==> config.mk <==
export PLATFORM = ihp-sg13g2
export DESIGN_NAME = regfile_scoreboard
export DESIGN_NICKNAME = d
export VERILOG_FILES = /design/src/rtl/regfile_scoreboard.sv
export SDC_FILE = /design/constraint.sdc
export NUM_CORES = 1
export LEC_CHECK = 0
export BUFFER_PORTS_ARGS = -buffer_cell sg13g2_buf_2
export CAP_MARGIN = 5
export CORE_MARGIN = 20
export CORE_UTILIZATION = 60
export DETAILED_ROUTE_END_ITERATION = 12
export PLACE_DENSITY = 0.87
export SLEW_MARGIN = 20
export SYNTH_ARGS = -nofsm -noshare
export SYNTH_HDL_FRONTEND = slang
export SYNTH_SLANG_ARGS = --single-unit
==> constraint.sdc <==
create_clock -name clk -period 0.9 [get_ports clk]
set_input_delay 0.045 -clock clk [delete_from_list [all_inputs] [get_ports clk]]
set_output_delay 0.045 -clock clk [all_outputs]
set_load 0.02 [all_outputs]
==> src/rtl/regfile_scoreboard.sv <==
// Multi-read register file with same-cycle write forwarding and a per-register
// pending scoreboard that lets decode detect read-after-write hazards.
module regfile_scoreboard #(
   parameter int DATA_W   = 8,
   parameter int ADDR_W   = 2,
   parameter bit ZERO_REG = 1'b1
) (
   input  logic              clk,
   input  logic              rst_n,
   input  logic [ADDR_W-1:0] rd_addr_a,
   input  logic [ADDR_W-1:0] rd_addr_b,
   output logic [DATA_W-1:0] rd_data_a,
   output logic [DATA_W-1:0] rd_data_b,
   output logic              busy_a,
   output logic              busy_b,
   input  logic              wr_en,
   input  logic [ADDR_W-1:0] wr_addr,
   input  logic [DATA_W-1:0] wr_data,
   input  logic              iss_en,
   input  logic [ADDR_W-1:0] iss_addr,
   output logic              any_pending
);

   localparam int DEPTH = 1 << ADDR_W;
   localparam logic [ADDR_W-1:0] ADDR_ZERO = {ADDR_W{1'b0}};
   localparam logic [DATA_W-1:0] DATA_ZERO = {DATA_W{1'b0}};

   logic [DATA_W-1:0] data_r [DEPTH];
   logic [DEPTH-1:0]  pending_r;
   logic [DEPTH-1:0]  pending_nxt_s;
   logic              wr_ok_s;
   logic              iss_ok_s;

   // A hardwired zero register swallows both writebacks and issues
   assign wr_ok_s  = wr_en  & ~(ZERO_REG & (wr_addr  == ADDR_ZERO));
   assign iss_ok_s = iss_en & ~(ZERO_REG & (iss_addr == ADDR_ZERO));

   // Next pending vector; on a same-address collision the issue's set wins
   always_comb begin
      pending_nxt_s = pending_r;
      case ({wr_ok_s, iss_ok_s})
         2'b10: pending_nxt_s[wr_addr] = 1'b0;
         2'b01: pending_nxt_s[iss_addr] = 1'b1;
         2'b11: begin
            pending_nxt_s[wr_addr]  = 1'b0;
            pending_nxt_s[iss_addr] = 1'b1;
         end
         default: pending_nxt_s = pending_r;
      endcase
   end

   // Data array and scoreboard state with asynchronous clear
   always_ff @(posedge clk or negedge rst_n) begin
      if (!rst_n) begin
         for (int i = 0; i < DEPTH; i++) begin
            data_r[i] <= DATA_ZERO;
         end
         pending_r <= {DEPTH{1'b0}};
      end else begin
         if (wr_ok_s) begin
            data_r[wr_addr] <= wr_data;
         end
         pending_r <= pending_nxt_s;
      end
   end

   // Read port A: zero register, then forward from writeback, then array
   always_comb begin
      if (ZERO_REG && (rd_addr_a == ADDR_ZERO)) begin
         rd_data_a = DATA_ZERO;
         busy_a    = 1'b0;
      end else if (wr_en && (wr_addr == rd_addr_a)) begin
         rd_data_a = wr_data;
         busy_a    = 1'b0;
      end else begin
         rd_data_a = data_r[rd_addr_a];
         busy_a    = pending_r[rd_addr_a];
      end
   end

   // Read port B: same priority as port A
   always_comb begin
      if (ZERO_REG && (rd_addr_b == ADDR_ZERO)) begin
         rd_data_b = DATA_ZERO;
         busy_b    = 1'b0;
      end else if (wr_en && (wr_addr == rd_addr_b)) begin
         rd_data_b = wr_data;
         busy_b    = 1'b0;
      end else begin
         rd_data_b = data_r[rd_addr_b];
         busy_b    = pending_r[rd_addr_b];
      end
   end

   assign any_pending = |pending_r;

endmodule

=== After elaboration in Yosys (flattened, before gate mapping) ===
Index checks and enable logic that the tools add are counted.

* Bits in latches: 0
* Memory bits (writable): 0
* Bits in registers: 36
* Bits in read-only memories: 0
* Output and inout bits: 19
* Memories: 0
* Logic and storage cells: 68
* Input bits: 20

* Bitwise operators: 11
* Div/mod/pow operators: 0
* Shift-type cells: 0
* Add/subtract/negate cells: 0
* Magnitude comparators: 10
* Multiplexer cells: 26
* Equality and inequality tests: 5
* Multipliers: 0
* Reductions and logical operators: 11

{| class="wikitable"
|+ Operators with widths
! operator !! count
|-
| 8-bit 2-to-1 mux || 9
|-
| 8-bit binary-select mux with 2-bit select || 2
|-
| 32-bit bitwise mux || 1
|-
| 8-bit demux with 2-bit select || 1
|-
| 2-bit by 3-bit less-than comparator with 1-bit output, second input constant || 4
|-
| 4-bit case mux with 3 select lines || 1
|-
| 3-bit greater-or-equal comparator, second input constant || 3
|-
| 2-bit NOT with 3-bit output || 3
|-
| 2-bit zero test || 4
|-
| 1-bit 2-to-1 mux || 8
|-
| 4-bit OR || 2
|-
| 1-bit logical AND || 5
|-
| 4-bit AND || 1
|-
| 1-bit binary-select mux with 2-bit select || 2
|-
| 1-bit demux with 2-bit select || 2
|-
| 2-bit == test || 2
|-
| 2-bit == test, second input constant || 2
|-
| 2-bit by 1-bit greater-or-equal comparator with 1-bit output, second input constant || 2
|-
| 4-bit NOT || 1
|-
| 4-bit OR reduction || 1
|-
| 3-bit by 1-bit less-than comparator with 1-bit output, second input constant || 1
|-
| 3-bit nonzero test || 1
|-
| 1-bit AND || 2
|-
| 2-bit by 1-bit == test with 1-bit output, second input constant || 1
|-
| 1-bit NOT || 2
|}

=== Logic depth before layout (Yosys ltp) ===
Gate-level depths: netlist (run 1).

* Depth in word-level cells: 8
* Depth in mapped cells: 6
* Depth with buffers taken out: 3

=== Least setup slack after synthesis (run 1) ===
OpenSTA, ideal clock, no wires.

* Path type: input to output
* From: in wr_addr[0]
* To: out rd_data_a[2]
* Buffers on the path: 3
* Data arrival time: 0.769 ns
* Path slack: 0.086 ns
* Stages: 6
* Data required time: 0.855 ns
* Path through: buf_8 nand3b_1 buf_4 buf_16 a21o_1 a221oi_1

* Cells in the longest elaborated chain, start to end: 4

{| class="wikitable"
|+ RTL lines
! what !! line !! text
|-
| start: declaration || 17 || <nowiki>input logic [ADDR_W-1:0] wr_addr,</nowiki>
|-
| 2-bit == test || 72 || <nowiki>end else if (wr_en && (wr_addr == rd_addr_a)) begin</nowiki>
|-
| 1-bit logical AND || 72 ||
|-
| 8-bit 2-to-1 mux || 72 ||
|-
| 8-bit 2-to-1 mux || 69 || <nowiki>if (ZERO_REG && (rd_addr_a == ADDR_ZERO)) begin</nowiki>
|-
| end: declaration || 12 || <nowiki>output logic [DATA_W-1:0] rd_data_a,</nowiki>
|}

Every way passes these cells.

=== Final worst setup path (run 1) ===
* From: reg data_r[7] (netlist bit)
* To: out rd_data_b[7]

* Cells in the longest elaborated chain, start to end: 5

{| class="wikitable"
|+ RTL lines
! what !! line !! text
|-
| start: declaration || 28 || <nowiki>logic [DATA_W-1:0] data_r [DEPTH];</nowiki>
|-
| start signal: indexed assignment || 61 || <nowiki>data_r[wr_addr] <= wr_data;</nowiki>
|-
| 8-bit binary-select mux with 2-bit select || 90 || <nowiki>rd_data_b = data_r[rd_addr_b];</nowiki>
|-
| 8-bit 2-to-1 mux (not written as such) (2 in series) || 90 ||
|-
| 8-bit 2-to-1 mux || 86 || <nowiki>end else if (wr_en && (wr_addr == rd_addr_b)) begin</nowiki>
|-
| 8-bit 2-to-1 mux || 83 || <nowiki>if (ZERO_REG && (rd_addr_b == ADDR_ZERO)) begin</nowiki>
|-
| end: declaration || 13 || <nowiki>output logic [DATA_W-1:0] rd_data_b,</nowiki>
|}

Every way passes these cells. The select of a mux whose other input is x is not followed.

==> results.toml, run 1 <==
[timing]
fin_ws_ns = -0.0177
rsz0062_at_grt = "yes"
worstMarginPinSlew_ns = 0.204
drv_fanout = 0
slew_violations = 0
min_period_over_period_pct = 102
slew_headroom_pct = 91.9
finalSetupViolations = 2
finalCriticalPeriod_ns = 0.918
fin_hold_ws_ns = 0.0368
fin_skew_ns = 0
fmaxAchievable_mhz = 1090
final_hold_viol_count = 0

[global_routing]
grt_pass1_wl_um = 11800
antenna_found_initial = 0
overflow = 0
grt_pass1_vias = 1833
grt_usage_pct = 7.69
grt_max_degree = 9

[yosys]
yosys_register_bits = 28
synthCells = 205
syn_avg_cell_area_um2 = 16.7
synth_area_um2 = 3420
synthesis.nets = 225
ys_seq_area_share_pct = 40.1
ys_types = 27
synth_warnings = 1

[power]
vdd_ir_drop_max_v = 0.00575
p_per_area_nw_per_um2 = 826
p_leak_nw = 106

[placement]
placed_cells_incl_taps = 266
io_buffers = 38
place_hpwl_um = 5690
finalWeightedCongestion = 0.524

[route]
drt_pre_antenna_iters = 5
vias = 1799
ant_nets = 0
drc = 0
via_per_inst = 6.33
wl_per_cell_um = 26.3
drt_iter0_markers = 122
routed_wl_um = 7470

[critical_path]
worstPathArrival_ns = 0.87
worstRegToRegCells = 3
crit_path_end_kind = "primary output"
r2r-start = "data_r[2]"
path_class = "reg -> out"
worstSetupStartpointType = "register"
regToRegSetupSlack_ns = 0.34
r2r_end = "data_r[2]"
cp-endpoint = "rd_data_b[7]"
crit_fanout = 3
crit_path_start = "data_r[7]"
required_ns = 0.85

[clocking]
cts_tree = "done"
clockBufferDepth = 2
cts_sinks = 28
cts_max_level = 2
numCtsBuffers = 5
cts_root_buf = "buf_4"
clock_latency_ns = 0.20
clk_transition_reported_paths_ns = 0.05

[outcome]
status = "finished, violations left"
violations = "negative setup slack"

[layout]
n_fill_cell = 242
final_common_cell = "buf_2"
final_cell_count_no_fill = 284
diodes = 0
syn_to_final_growth_pct = 19.9
drive_gt1_share_pct = 30.6
layout_common_cells = "buf_2 (46), buf_1 (34), nand2b_1 (24)"
finalNetCount = 306

[die]
die_w_um = 115
row_count = 19
die_area_um2 = 13300
initial_core_util_pct = 63.6
core_um2 = 5380
io_pins = 39
n_tap_cell = 0
die_h_um = 115

[job]
maxCapViolCount = 0

[hold_path]
min_path_type = "in -> reg"
[where the power goes]
group          switching, W  total [W]  internal (W)
sequential         0.000114    0.00208       0.00197
clock              0.000255   0.000461      0.000206
combinational      0.000407   0.000842      0.000435
total              0.000775    0.00339       0.00261
[kinds of logic after synthesis]
| kind of cell | count (synthesis) | synth area share, % |
|---|---|---|
| multiplexers | 26 | 14.2 |
| AO/OA/AOI/OAI | 57 | 19.6 |
| flip-flops | 28 | 40.1 |
| buffers and inverters | 33 | 8.86 |
| XOR/XNOR | 6 | 2.55 |
| AND/OR/NAND/NOR | 55 | 14.6 |
[critical path, cell delays in order (launching register included)]
cell and delay [ns]:
dfrbpq_2 0.20, nand2b_1 0.08, o21ai_1 0.06, a221oi_1 0.18
buf_2 0.15
[sequential cells by signal (all words and copies together) (netlist names)]
name       flops
data_r        24
pending_r      4
[layer usage]
layer,global-route usage [%],up-vias,wire [um]
Metal1,-,909,-
Metal2,20.5,815,4000
Metal3,11.4,75,3070
Metal4,0,0,395
Metal5,0,-,0
[how the worst min path moves through the flow]
stage	from	endpoint	slack, ns	cells past startpoint
CTS	iss_en	pending_r[2]	0.03	3
global placement	iss_addr[0]	pending_r[2]	0.19	2
global route	iss_en	pending_r[2]	0.04	3
detailed placement	pending_r[0]	pending_r[0]	0.20	0
finish	iss_en	pending_r[2]	0.04	3
floorplan	iss_addr[0]	pending_r[2]	0.13	1
[what timing repair did]
item,CTS,global route
gates resized for setup,11,12
hold buffers,2,0
hold endpoints to repair,2,0
setup buffers,5,6
pin swaps,9,12
setup endpoints to repair,10,18
[cell usage after synthesis, drive strengths merged]
| library cell | n | share of area [%] |
|---|---|---|
| dfrbpq | 28 | 40 |
| mux2 | 26 | 14 |
| nand2b | 24 | 6.4 |
| inv | 21 | 3.5 |
| o21ai | 19 | 5.0 |
| a21o | 16 | 5.9 |
| a221oi | 16 | 6.8 |
| nor3 | 16 | 4.2 |
| buf | 12 | 5.4 |
| nand2 | 5 | 1.1 |
| a21oi | 4 | 1.2 |
| xor2 | 4 | 1.7 |
| a22oi | 2 | 0.63 |
| and2 | 2 | 0.53 |
| nand3b | 2 | 0.74 |
| nor2 | 2 | 0.42 |
| nor2b | 2 | 0.53 |
| xnor2 | 2 | 0.85 |
| nand3 | 1 | 0.27 |
| or4 | 1 | 0.42 |
[metrics by stage]
stage | area (um^2) | util [%] | worst slack [ns] | total power, W | TNS, ns
6_report | 4100 | 76.2 | -0.0177 | 0.00339 | -0.0205
5_1_grt | 4100 | 76.2 | -0.0766 | 0.00353 | -0.666
4_1_cts | 4030 | 74.9 | -0.0205 | 0.00335 | -0.0364
3_5_place_dp | 3870 | 71.9 | -0.0174 | 0.00286 | -0.0267
3_3_place_gp | 3870 | 71.9 | -0.000928 | 0.00283 | -0.000928
2_1_floorplan | 3420 | - | 0.0863 | 0.00257 | 0
[area by class of cell]
cell class	instances	area (um^2)	area share, %
multi-input cells	144	1740	42.5
repair buffers	86	755	18.4
flip-flops and latches	28	1400	34.3
inverters	21	123	3.01
clock buffers	5	72.6	1.77
Power figures use the tool's default switching activity.
==> run 2, diff against run 1 <==
- CORE_ASPECT_RATIO: not set -> 1.5
- CORE_UTILIZATION: 60 -> 55
- CTS_BUF_LIST: not set -> sg13g2_buf_16
- GPL_ROUTABILITY_DRIVEN: not set -> 1
- PLACE_DENSITY: 0.87 -> 0.81
- clock period: 0.9 -> 1 ns (I/O delays scaled with it)
==> results.toml, run 2 (synthesis gave the netlist of run 1 again) <==
[clocking]
numCtsBuffers = 5
clockBufferDepth = 2
cts_tree = "done"
cts_sinks = 28
clock_latency_ns = 0.13
clk_transition_reported_paths_ns = 0.02
cts_root_buf = "buf_16"
cts_max_level = 2

[layout]
diodes = 0
final_common_cell = "buf_2"
top_register = "data_r"
syn_to_final_growth_pct = 19.7
largest_register_ffs = 24
top_regs = "data_r x24, pending_r x4"
drive_gt1_share_pct = 24.2
finalNetCount = 287
layout_common_cells = "buf_2 (42), dfrbpq_1 (28), nand2b_1 (24)"

[timing]
slew_violations = 0
fin_hold_ws_ns = 0.0651
finalSetupViolations = 0
rsz0062_at_grt = "no"
fin_skew_ns = 0
slew_headroom_pct = 91.3
drv_fanout = 0
fin_ws_ns = 0.0509
finalCriticalPeriod_ns = 0.949
min_period_over_period_pct = 94.9
worstMarginPinSlew_ns = 0.218
fmaxAchievable_mhz = 1050
timing.setup.tns_ns = 0
final_hold_viol_count = 0

[placement]
pre_cts_ws_ns = 0.0601
io_buffers = 38
finalWeightedCongestion = 0.522
place_hpwl_um = 5510

[critical_path]
required_ns = 0.95
critical-path-slowest-cell = "nand3b_1"
worstPathArrival_ns = 0.90
path_cells = "buf_2 > nand3b_1 > buf_4 > a21o_1 > a221oi_1 > buf_2"
crit_fanout = 7
critPathMostFrequentCell = "buf_2"
r2r-start = "pending_r[1]"
crit_path_end_kind = "primary output"
cp_slowest_stage_delay_ns = 0.18
regToRegSetupSlack_ns = 0.54
r2r_end = "pending_r[1]"
worstSetupStartpointType = "input port"
path_class = "in -> out"
worstRegToRegCells = 2

[outcome]
status = "finished, final reports clean"

[route]
vias = 1739
drc = 0
routed_wl_um = 7200
ant_nets = 0
drt_pre_antenna_iters = 4
via_per_inst = 6.56
wl_per_cell_um = 27.2
drt_iter0_markers = 131

[die]
die_h_um = 137
row_count = 24
die_area_um2 = 14300
n_tap_cell = 0
die_w_um = 104
core_um2 = 5790
initial_core_util_pct = 59.0
io_pins = 39

[global_routing]
grt_usage_pct = 7.28
grt_max_degree = 9
grt_pass1_wl_um = 11300
antenna_found_initial = 0
grt_pass1_vias = 1735
overflow = 0

[hold_path]
hold_depth = 2
min_path_type = "in -> reg"
hold_end = "pending_r[2]"
holdCritStartpoint = "iss_addr[0]"

[job]
maxCapViolCount = 0

[power]
p_leak_nw = 136
power_w = 0.00361
p_per_area_nw_per_um2 = 883
vdd_ir_drop_max_v = 0.00804
## run 2: changes by cell type in the layout (fill, tap and decap cells not counted)
cell,before,now
buf_8,0,3
buf_1,34,19
inv_1,16,19
buf_16,0,5
dfrbpq_1,10,28
buf_2,46,42
dfrbpq_2,18,0
inv_2,5,2
dlygate4sd3_1,2,0
buf_4,9,3
## run 2: worst max path at each step
stage,start,endpoint,slack [ns],cells past startpoint
finish,wr_addr[0],rd_data_a[7],0.05,6
global route,wr_addr[0],rd_data_a[2],0.00006,6
CTS,wr_addr[0],rd_data_a[7],0.05,6
detailed placement,wr_addr[0],rd_data_a[2],0.06,6
global placement,wr_en,data_r[0],0.06,5
floorplan,wr_addr[0],rd_data_a[2],0.18,6
## run 2: power by group
| part | total, W | switching (W) | internal, W |
|---|---|---|---|
| clock | 0.00104 | 0.000313 | 0.000728 |
| combinational | 0.000728 | 0.000349 | 0.000379 |
| sequential | 0.00185 | 0.0000965 | 0.00175 |
| total | 0.00361 | 0.000758 | 0.00286 |
## run 2: critical path, delay by kind of cell
| kind | cells | cell delay, ns |
|---|---|---|
| AOI/OAI and AO/OA | 2 | 0.27 |
| buffers and inverters | 3 | 0.40 |
| and+or+nand+nor | 1 | 0.18 |
## run 2: area by class of cell
type	instances	area, um^2
clock buffers	5	227
flip-flops and latches	28	1370
repair buffers	67	633
multi-input cells	144	1740
fillers	275	1700
inverters	21	118
## run 2: timing repair
| item | in CTS | in global routing |
|---|---|---|
| endpoints found under the hold margin | 0 | 0 |
| hold buffers | 0 | 0 |
| setup buffers | 0 | 1 |
| setup endpoints to repair | 0 | 3 |
| resized for setup | 0 | 1 |
## run 2: per-stage QoR
stage	std cells	cell area [um^2]	utilization, %
floorplan	205	3420	-
global placement	259	3860	66.6
detailed placement	259	3860	66.6
CTS	264	4080	70.5
global route	265	4090	70.7
finish	265	4090	70.7
## run 2: layer usage
metal	up-vias	GRT usage [%]	routed length, um
Metal5	-	0	0
Metal4	0	0.142	441
Metal3	72	9.99	2860
Metal2	789	20.6	3900
Metal1	878	-	-
==> run 3, diff against run 2 <==
- CORE_UTILIZATION: 55 -> 50
- PLACE_DENSITY: 0.81 -> 0.77
- clock period: 1 -> 0.83 ns (I/O delays scaled with it)
==> results.toml, run 3 (synthesis gave the netlist of run 1 again) <==
[layout]
syn_to_final_growth_pct = 34.6
finalNetCount = 321
largest_register_ffs = 24
final_cell_count_no_fill = 299
drive_gt1_share_pct = 29.8
diodes = 0
layout_common_cells = "buf_2 (43), buf_1 (41), nand2b_1 (24)"
fin_util_pct = 69.6
top_register = "data_r"
final_common_cell = "buf_2"
top_regs = "data_r x24, pending_r x4"

[die]
core_um2 = 6600
row_count = 26
die_w_um = 108
die_h_um = 141
initial_core_util_pct = 51.8
n_tap_cell = 0
die_area_um2 = 15200
io_pins = 39

[critical_path]
path_cells = "buf_16 > nand3b_1 > buf_2 > a21o_1 > a221oi_1 > buf_2"
worstPathArrival_ns = 0.83
crit_path_end_kind = "primary output"
path_class = "in -> out"
worstSetupStartpointType = "input port"
cp_slowest_stage_delay_ns = 0.18
critPathMostFrequentCell = "buf_2"
crit_fanout = 4
critical-path-slowest-cell = "a221oi_1"
required_ns = 0.79

[timing]
final_hold_viol_count = 0
finalCriticalPeriod_ns = 0.876
min_period_over_period_pct = 106
fmaxAchievable_mhz = 1140
finalSetupViolations = 12
slew_violations = 0
drv_fanout = 0
rsz0062_at_grt = "yes"
fin_skew_ns = 0
slew_headroom_pct = 91.4
worstMarginPinSlew_ns = 0.216
fin_ws_ns = -0.0462

[route]
ant_nets = 0
via_per_inst = 6.24
drc = 0
drt_iter0_markers = 176
routed_wl_um = 8230
wl_per_cell_um = 27.5
vias = 1866
drt_pre_antenna_iters = 4

[placement]
place_hpwl_um = 5810
io_buffers = 38
placed_cells_incl_taps = 277
finalWeightedCongestion = 0.499

[power]
p_sw_w = 0.000941
p_leak_nw = 164
p_clk_share_pct = 27.7
p_comb_share_pct = 22.3
power_w = 0.00449
internal_power_w = 0.00355
p_per_area_nw_per_um2 = 976
power_frac_seq_pct = 50.0
swShare_pct = 21.0
vdd_ir_drop_max_v = 0.0123

[clocking]
clk_transition_reported_paths_ns = 0.02
cts-hold-fix-buffers = 0
clock_latency_ns = 0.13
clockBufferDepth = 2
cts_sinks = 28
cts_max_level = 2
cts_tree = "done"
cts_root_buf = "buf_16"
numCtsBuffers = 5

[outcome]
status = "finished, violations left"
violations = "negative setup slack"

[global_routing]
grt_usage_pct = 7.41
grt_max_degree = 9
overflow = 0
grt_pass1_vias = 1838
antenna_found_initial = 0
grt_pass1_wl_um = 12100

[job]
maxCapViolCount = 0

[hold_path]
min_path_type = "in -> reg"
run 3: worst max-delay path, delay by kind of cell:
| family | cells | cell delay (ns) |
|---|---|---|
| AOI/OAI and AO/OA | 2 | 0.29 |
| buffers and inverters | 3 | 0.34 |
| and+or+nand+nor | 1 | 0.16 |
run 3: final timing paths:
| path | start | to | slack (ns) | depth (start not counted) |
|---|---|---|---|---|
| worst min-delay path | iss_addr[0] | pending_r[2] | 0.06 | 2 |
| max in group asynchronous | rst_n | data_r[15] | 0.41 | 2 |
| worst max register to register | data_r[10] | data_r[10] | 0.24 | 3 |
| worst min register to register | pending_r[0] | pending_r[0] | 0.20 | 0 |
| worst max-delay path | wr_addr[1] | rd_data_b[7] | -0.05 | 6 |
| min in group asynchronous | rst_n | data_r[14] | 0.14 | 1 |
run 3: routing by layer:
metal / part of all wire, % / track usage [%] / wire length, um
Metal2: 54 / 21.3 / 4440
Metal3: 36 / 9.55 / 2930
Metal4: 10 / 0.0954 / 824
Metal5: 0.44 / 0 / 36
run 3: area by class of cell:
cell class	count	area, um^2
Fill cell	320	2000
Multi-Input combinational cell	144	1750
Sequential cell	28	1390
Timing Repair Buffer	101	1110
Clock buffer	5	227
Inverter	21	122
run 3: timing repair:
item | CTS | global route
pin swaps | 10 | 16
setup buffers | 8 | 9
setup endpoints to repair | 17 | 17
endpoints found under the hold margin | 0 | 0
gates cloned | 0 | 0
gates resized for setup | 16 | 12
run 3: power by group through the flow:
stage | logic (W) | registers [W] | clock network (W)
global route | 0.00109 | 0.00227 | 0.00128
finish | 0.00100 | 0.00225 | 0.00124
floorplan | 0.000587 | 0.00220 | 0
CTS | 0.000960 | 0.00223 | 0.00125
global placement | 0.000898 | 0.00223 | 0
detailed placement | 0.000912 | 0.00224 | 0
run 3: through the flow:
step | setup TNS, ns | cell area, um^2 | setup slack [ns] | hold WS (ns)
detailed placement | -0.713 | 4050 | -0.102 | 0.196
global route | -0.838 | 4600 | -0.0763 | 0.0660
CTS | -0.129 | 4450 | -0.0278 | 0.0491
global placement | -0.535 | 4050 | -0.0763 | 0.195
floorplan | 0 | 3420 | 0.0233 | 0.122
finish | -0.177 | 4600 | -0.0462 | 0.0566
